`src/rtl/multicycle_ctrl.sv`:
```
// multicycle_ctrl: RV32I multicycle control FSM sequencing fetch, decode, execute, memory and writeback.
// Holds the instruction register; traps stickily on illegal opcode or memory timeout.
module multicycle_ctrl #(
    parameter int TIMEOUT_W = 4
) (
    input  logic        clk,
    input  logic        rst_n,
    output logic        imem_req,
    input  logic        imem_ready,
    input  logic [31:0] imem_rdata,
    output logic [31:0] instr,
    output logic [2:0]  imm_sel,
    output logic        alu_src_imm,
    output logic [1:0]  alu_op,
    input  logic        branch_taken,
    output logic        pc_we,
    output logic        pc_sel,
    output logic        dmem_req,
    output logic        dmem_we,
    input  logic        dmem_ready,
    output logic        rf_we,
    output logic [1:0]  wb_sel,
    output logic [1:0]  err_code
);
    typedef enum logic [2:0] {S_FETCH, S_DECODE, S_EXEC, S_MEM, S_WB, S_TRAP} state_t;
    localparam logic [TIMEOUT_W-1:0] CNT_LAST = {{(TIMEOUT_W-1){1'b1}}, 1'b0};

    state_t               state_q, state_d;
    logic [31:0]          instr_q, instr_d;
    logic [TIMEOUT_W-1:0] cnt_q, cnt_d;
    logic [1:0]           err_q, err_d;
    logic                 is_opimm, is_load, is_op, is_store, is_branch, is_lui, is_jal, is_legal;
    logic                 st_ex, st_mem, st_wb;

    assign is_opimm  = instr_q[6:0] == 7'b0010011;
    assign is_load   = instr_q[6:0] == 7'b0000011;
    assign is_op     = instr_q[6:0] == 7'b0110011;
    assign is_store  = instr_q[6:0] == 7'b0100011;
    assign is_branch = instr_q[6:0] == 7'b1100011;
    assign is_lui    = instr_q[6:0] == 7'b0110111;
    assign is_jal    = instr_q[6:0] == 7'b1101111;
    assign is_legal  = is_opimm | is_load | is_op | is_store | is_branch | is_lui | is_jal;

    always_ff @(posedge clk or negedge rst_n) begin
        if (!rst_n) begin
            state_q <= S_FETCH;
            instr_q <= '0;
            cnt_q   <= '0;
            err_q   <= 2'b00;
        end else begin
            state_q <= state_d;
            instr_q <= instr_d;
            cnt_q   <= cnt_d;
            err_q   <= err_d;
        end
    end

    // A ready arriving on the limit cycle is checked first, so it wins over the timeout.
    always_comb begin
        state_d = state_q;
        instr_d = instr_q;
        cnt_d   = cnt_q;
        err_d   = err_q;
        case (state_q)
            S_FETCH: begin
                if (imem_ready) begin
                    instr_d = imem_rdata;
                    cnt_d   = '0;
                    state_d = S_DECODE;
                end else begin
                    cnt_d = cnt_q + 1'b1;
                    if (cnt_q == CNT_LAST) begin
                        state_d = S_TRAP;
                        err_d   = 2'b10;
                    end
                end
            end
            S_DECODE: begin
                state_d = is_legal ? S_EXEC : S_TRAP;
                err_d   = is_legal ? err_q : 2'b01;
            end
            S_EXEC:   state_d = is_branch ? S_FETCH : (is_load | is_store) ? S_MEM : S_WB;
            S_MEM: begin
                if (dmem_ready) begin
                    cnt_d   = '0;
                    state_d = is_load ? S_WB : S_FETCH;
                end else begin
                    cnt_d = cnt_q + 1'b1;
                    if (cnt_q == CNT_LAST) begin
                        state_d = S_TRAP;
                        err_d   = 2'b11;
                    end
                end
            end
            S_WB:     state_d = S_FETCH;
            default:  state_d = S_TRAP;
        endcase
    end

    assign st_ex  = state_q == S_EXEC;
    assign st_mem = state_q == S_MEM;
    assign st_wb  = state_q == S_WB;

    // imem_req is gated by rst_n because reset parks the FSM in FETCH.
    always_comb begin
        imem_req    = rst_n & (state_q == S_FETCH);
        imm_sel     = (state_q == S_TRAP) ? 3'd0 :
                      (is_opimm | is_load) ? 3'd1 :
                      is_store ? 3'd2 : is_branch ? 3'd3 : is_lui ? 3'd4 : is_jal ? 3'd5 : 3'd0;
        alu_src_imm = st_ex & ~(is_op | is_branch);
        alu_op      = !st_ex ? 2'b00 : (is_op | is_opimm) ? 2'b01 :
                      is_branch ? 2'b10 : is_lui ? 2'b11 : 2'b00;
        pc_we       = (st_ex & is_branch) | (st_mem & is_store & dmem_ready) | st_wb;
        pc_sel      = (st_ex & is_branch & branch_taken) | (st_wb & is_jal);
        dmem_req    = st_mem;
        dmem_we     = st_mem & is_store;
        rf_we       = st_wb & (|instr_q[11:7]);
        wb_sel      = !st_wb ? 2'b00 : is_load ? 2'b01 : is_jal ? 2'b10 : is_lui ? 2'b11 : 2'b00;
        err_code    = err_q;
        instr       = instr_q;
    end
endmodule
```
`config.mk`:
```
export PLATFORM = ihp-sg13g2
export DESIGN_NAME = multicycle_ctrl
export DESIGN_NICKNAME = d
export VERILOG_FILES = /design/src/rtl/multicycle_ctrl.sv
export SDC_FILE = /design/constraint.sdc
export NUM_CORES = 1
export LEC_CHECK = 0
export BUFFER_PORTS_ARGS = -buffer_cell sg13g2_buf_1
export CORE_ASPECT_RATIO = 1.2
export CORE_MARGIN = 22
export CORE_UTILIZATION = 40
export CTS_CLUSTER_SIZE = 4
export DETAILED_ROUTE_END_ITERATION = 8
export PLACE_DENSITY = 0.64
export RECOVER_POWER = 50
export SYNTH_ARGS = -nofsm -noshare
export SYNTH_HDL_FRONTEND = slang
export SYNTH_SLANG_ARGS = --single-unit
```
`constraint.sdc`:
```
create_clock -name clk -period 1.1 [get_ports clk]
set_input_delay 0.165 -clock clk [delete_from_list [all_inputs] [get_ports clk]]
set_output_delay 0.165 -clock clk [all_outputs]
set_load 0.02 [all_outputs]
```
**After elaboration in Yosys (flattened, before gate mapping)**

Cells that the tools add are included.

- Register bits: 41
- Input port bits: 37
- Output and inout port bits: 48
- Logic and storage cells: 80

- Add/sub/neg operators: 1
- Equal/unequal tests: 18
- Muxes and demuxes: 30
- Bitwise logic cells: 21
- Reduce and logical (&&, ||, !) cells: 6

Operators with widths:

| kind | number |
|---|---|
| 2-to-1 mux 3 bit | 13 |
| 2-to-1 mux 2 bit | 12 |
| == test 7 x 6 -> 1 bit, second input constant | 3 |
| one-hot mux 3 bit (5 select lines) | 1 |
| == test 7 bit, second input constant | 2 |
| bitwise OR 1 bit | 12 |
| bitwise AND 1 bit | 8 |
| 2-to-1 mux 4 bit | 2 |
| inequality test 2 bit, second input constant | 4 |
| one-hot mux 4 bit (2 select lines) | 1 |
| == test 7 x 2 -> 1 bit, second input constant | 1 |
| == test 7 x 5 -> 1 bit, second input constant | 1 |
| == test 3 x 2 -> 1 bit, second input constant | 2 |
| == test 3 bit, second input constant | 2 |
| one-hot mux 2 bit (3 select lines) | 1 |
| AND reduction 6 bit | 1 |
| OR reduction 5 bit | 1 |
| adder 4 x 1 -> 4 bit, second input constant | 1 |
| == test 4 bit, second input constant | 1 |
| == test 3 x 1 -> 1 bit, second input constant | 1 |
| logical NOT 3 bit | 1 |
| nonzero test 3 bit | 1 |
| inequality test 2 x 1 -> 1 bit, second input constant | 1 |
| AND reduction 2 bit | 1 |
| 2 further kinds | 2 |

**Logic depth before layout (Yosys ltp)**

Gate-level depths: netlist of run 1.

- Depth in word-level cells: 9
- Gate-level depth with buffers: 6
- Mapped depth without buffers: 5

**Least setup slack after synthesis of run 1**

OpenSTA, ideal clock, no wires.

- Path kind: register to register
- Start: reg instr_q[5] (netlist: instr[5])
- End: reg state_q[1]
- Library setup time: 0.138 ns
- Data arrival time: 0.947 ns
- Data required time: 0.962 ns
- Setup slack: 0.015 ns
- Stages on the path, launching flop included: 6
- Path buffers: 0
- Clock period less this slack: 1.085 ns
- Path through: dfrbpq_1 -> nor2b_2 -> and4_1 -> a221oi_1 -> nand2b_1 -> a221oi_1

- Cells in the longest elaborated chain, start to end: 9
- Elaborated cells on any way between the ends: 18
- Those cells by class: 7 x eq/ne; 4 x mux; 7 x bitwise

RTL lines:

| item | RTL line | source |
|---|---|---|
| start, declared | 29 | `logic [31:0] instr_q, instr_d;` |
| start signal, assigned | 52 | `instr_q <= instr_d;` |
| == test 7 x 5 -> 1 bit or == test 7 x 2 -> 1 bit (tied branches) | 35, 36 |  |
| bitwise OR 1 bit (6 in series) | 42 | `assign is_legal = is_opimm \| is_load \| is_op \| is_store \| is_branch \| is_lui \| is_jal;` |
| 2-to-1 mux 3 bit | 79 | `state_d = is_legal ? S_EXEC : S_TRAP;` |
| one-hot mux 3 bit (5 select lines) * | 64 | `case (state_q)` |
| via state_d[1] | 28 | `state_t state_q, state_d;` |
| end signal, assigned | 51 | `state_q <= state_d;` |
| end, declared | 28 |  |

Mark *: on every way through the listed nets, which the timed path passes. The rest lies on a longest branch.
A chain may end at the register's enable or synchronous reset.

**Worst setup path after layout of run 1**

- Start: reg instr_q[5] (netlist: instr[5])
- End: out pc_sel

- Cells in the longest elaborated chain, start to end: 4
- Elaborated cells on any way between the ends: 6
- Those cells by class: 2 x eq/ne; 4 x bitwise

RTL lines:

| item | RTL line | source |
|---|---|---|
| == test 7 bit | 39 | `assign is_branch = instr_q[6:0] == 7'b1100011;` |
| bitwise AND 1 bit (2 in series) | 114 | `pc_sel = (st_ex & is_branch & branch_taken) \| (st_wb & is_jal);` |
| bitwise OR 1 bit * | 114 |  |
| end, declared | 17 | `output logic pc_sel,` |

Mark *: on every way between the ends. The rest lies on a longest branch, timed or not.

==> results.md, run 1 <==
- Final routed DRC violation total: 0
- Total GRT Usage: 0.0649
- Slew Limit Fails: 0
- Reg2reg start: instr[5]
- FF-to-FF End: state_q[2]
- Clk sinks: 41
- Drt wl/cell: 25.3 um
- Failing checks: negative setup slack
- Placer's final routability congestion estimate: 0.565
- Worst VDD drop: 4.69 mV
- Achievable Freq: 772 MHz
- Share of layout cells above drive strength 1: 0.230
- Final worst slack: -195 ps
- Hold EP: instr[22]
- R2R cell count: 9
- R2r setup slk: -140 ps
- Die H: 151 um
- Register area share after synthesis: 0.523
- Hold WC Path Type: input port to flop
- PortBufs: 84
- Slew @ Worst Pin: 245 ps
- Htree depth: 3
- Clock Pin Slew Worst Setup and Hold Paths: 40 ps
- Hold_ws: 121 ps
- TritonRoute pass-1 iters: 4
- Clk buf depth: 2
- Initial antenna violation count: 0
- # Taps: 0
- Final Util: 0.569
- Rows: 28
- Outcome: finished, violations left
- Final WL: 9340 um
- Via density: 5.51
- Worst Skew: 4.93 ps
- Detailed Place HPWL: 7360 um
- Hold Crit Start: imem_rdata[22]
- Vias in the first global route: 2186
- Cells after synthesis: 205
- Total die area: 20200 um2
- Power per cell area: 506 nW/um2
- Largest net degree at the start of global routing: 9
- Net Count, Synth: 242
- GR Overflow Total: 0
- Worst hold stages: 2
- Hold Violations, Final: 0
- Min Tclk post-route: 1290 ps
- Endpoints failing setup: 17
- CP required: 940 ps
- Die X: 133 um
- Root Driver: buf_4
- Max-fanout violation count: 0
- Syn avg cell area: 18.7 um2
- Ports: 85
- Diodes inserted: 0
- ANT nets after route: 0
- Starting density of the core: 0.406
- Critical path type: flop to output port
- Fin crit share: 1.18
- Metal4 routed WL: 251 um
- Initial DRC Count: 150
- First-pass GRT wire length: 14300 um
- RSZ-0062 raised after global routing: yes
- Leakage: 282 nW
- Core ar.: 9450 um2
- Slew margin rel.: 0.902
- CP Max Fanout: 4
- DRT Metal2 WL: 5060 um
- Synth warn: 1
- Worst EP arrival: 1130 ps
- Final net count: 401
- Vias post-DR: 2034
- Max cap viols: 0
- WL Metal3: 4030 um
- Cell Area, Synth: 3840 um2
- Most frequent cells in the layout: 121 x buf_1, 33 x mux2_1, 31 x dfrbpq_1
- Synthesized flop and latch total: 41
- Synth unique cells: 34
- CP startpoint kind: flop
- Clk Latency, worst-skew pair: 230 ps
- Fillers: 537
- Commonest non-fill, non-tap cell in the layout: buf_1
- CTS tree: done
- CP endpoint kind: output port
- P&R area growth vs syn: 40.1%
- CTS buffer count: 9
how the worst max path moves through the flow:
stage                     from          to  cells past startpoint
global route          instr[5]       pc_we                      6
floorplan             instr[5]  state_q[1]                      5
CTS                   instr[5]       pc_we                      5
finish                instr[5]      pc_sel                      7
global placement    state_q[2]  state_q[2]                      5
detailed placement    instr[5]  state_q[1]                      6
sequential cells by signal, indices dropped and copies added (netlist names):
register	cells
instr	32
state_q	3
err_code	2
cnt_q	4
routing by layer:
layer	vias to the layer above	global-route usage	part of all wire
Metal1	1072	-	-
Metal4	0	0.00274	0.027
Metal5	-	0	0
Metal3	44	0.102	0.43
Metal2	918	0.162	0.54
power by group:
| part | switching [mW] | internal, mW | total, mW |
|---|---|---|---|
| Sequential | 0.00267 | 1.99 | 2.00 |
| Clock | 0.339 | 0.319 | 0.659 |
| Combinational | 0.0381 | 0.0291 | 0.0672 |
what timing repair did:
| item | CTS | global route |
|---|---|---|
| endpoints found under the setup margin | 14 | 19 |
| pin swaps | 13 | 11 |
| hold buffers | 0 | 0 |
| setup buffers | 25 | 7 |
| resized for setup | 44 | 21 |
cell usage after synthesis, drive strengths merged:
cell	number	area, um2
mux2	33	599
a221oi	4	58.1
and2	8	74.4
o21ai	8	72.6
a21o	1	12.7
a22oi	2	21.7
buf	8	92.5
or2	4	38.1
and4	1	14.5
inv	9	50.8
or3	3	38.1
nand4	2	21.8
xor2	1	14.5
a21oi	10	90.7
nor2	16	116
or4	1	14.5
nand2	15	112
dfrbpq	41	2010
nor3	9	88.9
nand2b	8	78.0
nor2b	7	70.8
nor4	3	32.7
nand3	7	63.5
xnor2	2	29.0
nand3b	2	25.4
stage by stage:
stage	std cells	worst slack (ps)	TNS, ps	power, mW	cell area, um2
floorplan	205	15.0	0	2.03	3840
CTS	362	-167	-1340	2.74	5220
global placement	321	33.4	0	2.09	4700
finish	369	-195	-1970	2.72	5380
global route	369	-274	-3410	2.80	5380
detailed placement	321	-2.10	-2.10	2.09	4700
critical path: stages (launching register included):
cell and delay [ps]:
dfrbpq_2 200, nor2b_2 140, buf_1 100, nand2_2 60, or2_1 130, or2_1 110, o21ai_1 40, buf_2 120
logic make-up (layout without fill, tap and decap cells):
family,Yosys count,after routing,share of synthesized area
flip-flops,41,41,0.523
AO/OA/AOI/OAI,25,25,0.0666
multiplexers,33,33,0.156
XOR/XNOR,3,3,0.0113
AND/OR/NAND/NOR,86,86,0.206
buffers and inverters,17,181,0.0373
final cells by class:
type                    instances  area [um2]  area share
clock inverters                 7        38.1     0.00708
multi-input cells             147        1800       0.335
repair buffers                156        1330       0.248
inverters                       9        50.8     0.00944
clock buffers                   9         131      0.0243
flip-flops and latches         41        2030       0.377
Power figures use the tool's default switching activity.
==> inputs of run 2 (changes only) <==
--- a/config.mk
+++ b/config.mk
@@ -9,6 +9,7 @@
 export CORE_ASPECT_RATIO = 1.2
 export CORE_MARGIN = 22
 export CORE_UTILIZATION = 40
+export CTS_BUF_LIST = sg13g2_buf_8
 export CTS_CLUSTER_SIZE = 4
 export DETAILED_ROUTE_END_ITERATION = 8
 export PLACE_DENSITY = 0.64
==> run 2 against run 1 <==
The flow still finishes with violations (negative setup slack). Flip-flop and latch count did not move. Routed wire length barely moved. Cell count fell by 0.27%. Non-clock buffer count fell by 1. Largest cell class unchanged. Power rose by 13%. Utilization rose by 0.54 points. Critical path type unchanged.
==> results.md, run 2 (synthesis gave the netlist of run 1 again) <==
- Die X: 133 um (unchanged)
- Min Tclk post-route: 1210 ps (-80.3 ps)
- RSZ-0062 raised after global routing: yes
- # Taps: 0 (unchanged)
- First-pass GRT wire length: 13700 um (-4.1%)
- GR Layer Usage Metal2: 0.153 (-0.00823)
- CTS buffer count: 9 (unchanged)
- Footprint of the multi-input gates: 1800 um2 (unchanged)
- Commonest non-fill, non-tap cell in the layout: buf_1
- Largest register FFs: 32 (unchanged)
- Power per cell area: 567 nW/um2 (+12%)
- CP required: 940 ps (about the same)
- Leakage: 278 nW (-1.7%)
- GR Overflow Total: 0 (unchanged)
- Failing checks: negative setup slack
- Slew margin rel.: 0.901 (-0.00140)
- Ports: 85 (unchanged)
- Via density: 5.51 (about the same)
- Vias in the first global route: 2098 (-4.0%)
- Detailed Place HPWL: 7360 um (unchanged)
- Slew @ Worst Pin: 249 ps (+3.50 ps)
- Vias post-DR: 2029 (-0.25%)
- Worst Skew: 1.83 ps (-3.10 ps)
- CP startpoint kind: flop
- Achievable Freq: 823 MHz (+6.6%)
- Initial DRC Count: 194 (+29%)
- PortBufs: 84 (unchanged)
- Largest net degree at the start of global routing: 9 (unchanged)
- CP Max Fanout: 4 (unchanged)
- Fin crit share: 1.10 (-0.0730)
- Initial antenna violation count: 0 (unchanged)
- Worst VDD drop: 5.56 mV (+19%)
- Slew Limit Fails: 0 (unchanged)
- Drt wl/cell: 25.4 um (+0.29%)
- ANT nets after route: 0 (unchanged)
- Final Util: 0.575 (+0.00538)
- Global routing's busiest layer: Metal2
- Hold WC Path Type: input port to flop
- CP endpoint kind: output port
- Clk buf depth: 2 (unchanged)
- Endpoints failing setup: 13 (-4)
- Final net count: 400 (-0.25%)
- Critical path type: flop to output port
- Htree depth: 3 (unchanged)
- Total die area: 20200 um2 (unchanged)
- Setup TNS: -733 ps (+1230 ps)
- Metal3 Use GR: 0.0997 (-0.00247)
- Final routed DRC violation total: 0 (unchanged)
- Total GRT Usage: 0.0618 (-0.00310)
- Clk Latency, worst-skew pair: 170 ps (-60 ps)
- Worst EP arrival: 1050 ps (-80 ps)
- Core ar.: 9450 um2 (unchanged)
- Root Driver: buf_8
- Max-fanout violation count: 0 (unchanged)
- Final worst slack: -114 ps (+80.3 ps)
- P&R area growth vs syn: 41.4%
- Metal4 GRT Util: 0 (-0.00274)
- TritonRoute pass-1 iters: 4 (unchanged)
- Fillers: 550 (+2.4%)
- CTS tree: done
- Diodes inserted: 0 (unchanged)
- Clk sinks: 41 (unchanged)
- Final WL: 9350 um (about the same)
- Outcome: finished, violations left
- Clock Pin Slew Worst Setup and Hold Paths: 30 ps (about the same)
- Placer's final routability congestion estimate: 0.565 (unchanged)
- Rows: 28 (unchanged)
- Hold Violations, Final: 0 (unchanged)
- Die H: 151 um (unchanged)
- Starting density of the core: 0.406 (unchanged)
- Storage cell area: 2020 um2 (about the same)
- Max cap viols: 0 (unchanged)
- R2r setup slk: -60 ps (+80 ps)
- Most frequent cells in the layout: 124 x buf_1, 33 x mux2_1, 32 x dfrbpq_1
- Share of layout cells above drive strength 1: 0.215 (-0.0157)
==> run 2: routing by layer <==
metal / wire length (um) / up-vias
Metal4: 326 / 0
Metal3: 3990 / 51
Metal2: 5030 / 907
Metal1: - / 1071
Metal5: 0 / -
==> run 2: final cells by class <==
class | count | share of cell area
Clock buffer | 9 | 0.0391
Clock inverter | 7 | 0.00702
Inverter | 9 | 0.00936
Multi-Input combinational cell | 147 | 0.331
Sequential cell | 41 | 0.373
Timing Repair Buffer | 155 | 0.240
==> run 2: repair_timing <==
| item | in CTS | in global routing |
|---|---|---|
| pin swaps | 8 | 21 |
| hold buffers | 0 | 0 |
| resized for setup | 28 | 31 |
| endpoints found under the setup margin | 13 | 18 |
| setup buffers | 10 | 22 |
==> run 2: per-stage QoR <==
| stage | area [um2] | total power, mW | std cells | setup WS (ps) | hold WS (ps) |
|---|---|---|---|---|---|
| floorplan | 3840 | 2.03 | 205 | 15.0 | 262 |
| global placement | 4700 | 2.09 | 321 | 33.4 | 283 |
| detailed placement | 4700 | 2.09 | 321 | -2.10 | 284 |
| CTS | 5100 | 3.11 | 347 | -95.0 | 170 |
| global route | 5430 | 3.17 | 368 | -197 | 168 |
| finish | 5430 | 3.08 | 368 | -114 | 183 |
==> run 2: where the power goes <==
group / switching [mW] / internal [mW] / total (mW)
clock: 0.389 / 0.619 / 1.01
combinational: 0.0379 / 0.0290 / 0.0670
sequential: 0.00268 / 2.00 / 2.00
==> run 2: final timing paths <==
check | from | end | cells after the start
min | imem_rdata[29] | instr[29] | 2
max | instr[5] | pc_sel | 7
max reg2reg | instr[5] | state_q[1] | 7
min reg2reg | err_code[0] | err_code[0] | 2
min in group asynchronous | rst_n | instr[4] | 1
max in group asynchronous | rst_n | instr[17] | 3
==> run 2: worst max-delay path: stages, from the launching register on <==
cell and delay [ps]:
dfrbpq_2 190, nor2b_2 130, buf_1 100, nand2_2 50
or2_1 130, or2_1 110, o21ai_1 40, buf_2 120
==> inputs of run 3 (changes only) <==
--- a/config.mk
+++ b/config.mk
@@ -14,6 +14,7 @@
 export DETAILED_ROUTE_END_ITERATION = 8
 export PLACE_DENSITY = 0.64
 export RECOVER_POWER = 50
+export SKIP_CTS_REPAIR_TIMING = 1
 export SYNTH_ARGS = -nofsm -noshare
 export SYNTH_HDL_FRONTEND = slang
 export SYNTH_SLANG_ARGS = --single-unit
==> run 3 against run 2 <==
The run still ends with negative setup slack unresolved. Clock power about the same. Worst hold slack about the same. Routed wire length decreased by 4.3%. Final area decreased by 2.2%. Maximum frequency decreased by 0.56%. Via count decreased by 3.2%. Setup slack got worse by 6.8 ps. Utilization decreased by 1.3 points. Clock-buffer cell count unchanged. Largest cell class unchanged. Highest routed layer unchanged.
==> results.md, run 3 (synthesis gave the netlist of run 1 again) <==
- Outcome: finished, violations left
- Failing checks: negative setup slack
- Endpoints failing setup: 12 (-1)
- Final Util: 0.562 (-0.0129)
- Rows: 28 (unchanged)
- ANT nets after route: 0 (unchanged)
- P&R area growth vs syn: 38.3%
- Clk Latency, worst-skew pair: 170 ps (about the same)
- Vias post-DR: 1964 (-3.2%)
- Min Tclk post-route: 1220 ps (+6.79 ps)
- # Taps: 0 (unchanged)
- RSZ-0062 raised after global routing: yes
- Diodes inserted: 0 (unchanged)
- Non-Filler Instances: 356 (-3.3%)
- Via density: 5.52 (about the same)
- Vias in the first global route: 2073 (-1.2%)
- Clock Pin Slew Worst Setup and Hold Paths: 30 ps (about the same)
- Largest register FFs: 32 (unchanged)
- Largest net degree at the start of global routing: 9 (unchanged)
- P_sw: 0.433 mW (+0.80%)
- Final net count: 388 (-3.0%)
- Clk sinks: 41 (unchanged)
- Hold Violations, Final: 0 (unchanged)
- Most frequent cells in the layout: 112 x buf_1, 33 x mux2_1, 31 x dfrbpq_1
- Root Driver: buf_8
- Ports: 85 (unchanged)
- Drt wl/cell: 25.1 um (-1.1%)
- Metal4 routed WL: 201 um (-38%)
- Critical path type: flop to output port
- CP startpoint kind: flop
- First-pass GRT wire length: 13400 um (-1.8%)
- CTS tree: done
- Share of layout cells above drive strength 1: 0.216 (+0.00162)
- Leakage: 284 nW (+2.2%)
- Slew margin rel.: 0.901 (about the same)
- Hold_ws: 182 ps (-0.456 ps)
- CP Max Fanout: 4 (unchanged)
- Die X: 133 um (unchanged)
- CP endpoint kind: output port
- PortBufs: 84 (unchanged)
- Final worst slack: -121 ps (-6.79 ps)
- Final WL: 8940 um (-4.3%)
- Clk buf depth: 2 (unchanged)
- Worst hold stages: 2 (unchanged)
- R2R cell count: 8 (+1)
- Finished Cell Area: 5310 um2 (-2.2%)
- Combinational cell fraction of total power: 0.022 (about the same)
- Final routed DRC violation total: 0 (unchanged)
- Slew @ Worst Pin: 249 ps (+0.207 ps)
- Achievable Freq: 819 MHz (-0.56%)
- Die H: 151 um (unchanged)
- Placed insts: 321 (unchanged)
- Initial antenna violation count: 0 (unchanged)
- Max-fanout violation count: 0 (unchanged)
- Net Sw Frac: 0.140 (+0.000944)
- Power per cell area: 580 nW/um2 (+2.4%)
- Core ar.: 9450 um2 (unchanged)
- Max cap viols: 0 (unchanged)
- Total die area: 20200 um2 (unchanged)
- Starting density of the core: 0.406 (unchanged)
- Detailed Place HPWL: 7360 um (unchanged)
- Worst Skew: 1.50 ps (-0.333 ps)
- Fin crit share: 1.11 (+0.00617)
- DRT Metal2 WL: 4850 um (-3.5%)
- TritonRoute pass-1 iters: 4 (unchanged)
- GR Overflow Total: 0 (unchanged)
- Flop pwr share: 0.650 (about the same)
- Initial DRC Count: 132 (-32%)
- Hold WC Path Type: input port to flop
- Clk network pwr share: 0.328 (about the same)
- CP required: 940 ps (about the same)
- Cell Area, Placed: 4700 um2 (unchanged)
- Fillers: 553 (+0.55%)
- Htree depth: 3 (unchanged)
- Worst VDD drop: 6.49 mV (+17%)
- Placer's final routability congestion estimate: 0.565 (unchanged)
- WL Metal3: 3890 um (-2.5%)
- Slew Limit Fails: 0 (unchanged)
- Commonest non-fill, non-tap cell in the layout: buf_1
- CTS buffer count: 9 (unchanged)
- Total GRT Usage: 0.0607 (-0.00110)
- P_int: 2.65 mW (about the same)
- Worst EP arrival: 1060 ps (about the same)
run 3: cell types whose count changed in the layout (fill, tap and decap cells not counted), moves of 2 or more:
| cell | change |
|---|---|
| nor2b_1 | -2 |
| nor2b_2 | +2 |
| a21oi_1 | +3 |
| a21oi_2 | -3 |
| buf_1 | -12 |
run 3: worst paths after layout:
path	startpoint	to	slack, ps
worst max-delay path	instr[5]	pc_sel	-120
worst min-delay path	imem_rdata[11]	instr[11]	180
worst max register to register	instr[5]	state_q[2]	-50
worst min register to register	err_code[0]	err_code[0]	290
max in group asynchronous	rst_n	instr[17]	340
min in group asynchronous	rst_n	instr[4]	270
run 3: layer usage:
layer,vias to the layer above,share of wire,GRT usage
Metal5,-,0,0
Metal4,0,0.022,0
Metal3,42,0.43,0.0973
Metal2,877,0.54,0.152
Metal1,1045,-,-
run 3: layout make-up:
type                       count  area, um2  area share
sequential                    41       2030       0.382
clock buffer                   9        212      0.0400
inverter                       9       50.8     0.00957
multi-input combinational    147       1770       0.334
timing repair buffer         143       1210       0.228
clock inverter                 7       38.1     0.00718
run 3: power groups by stage:
stage	Combinational, mW	Clock (mW)	Sequential, mW
final	0.0673	1.01	2.00
after global routing	0.0757	1.09	2.00
after CTS	0.0706	1.03	2.00
after detailed placement	0.0701	0	2.02
after global placement	0.0692	0	2.02
after floorplan	0.00848	0	2.02
run 3: critical path, cell delays in order (launching register included):
cell	delay [ps]
dfrbpq_2	190
nor2b_2	140
buf_1	100
nand2_2	50
or2_1	130
or2_1	110
o21ai_1	40
buf_2	120
run 3: through the flow:
stage	TNS [ps]	power (mW)	setup WS, ps
floorplan	0	2.03	15.0
global placement	0	2.09	33.4
detailed placement	-2.10	2.09	-2.10
CTS	-1370	3.10	-162
global route	-1660	3.17	-202
finish	-639	3.08	-121
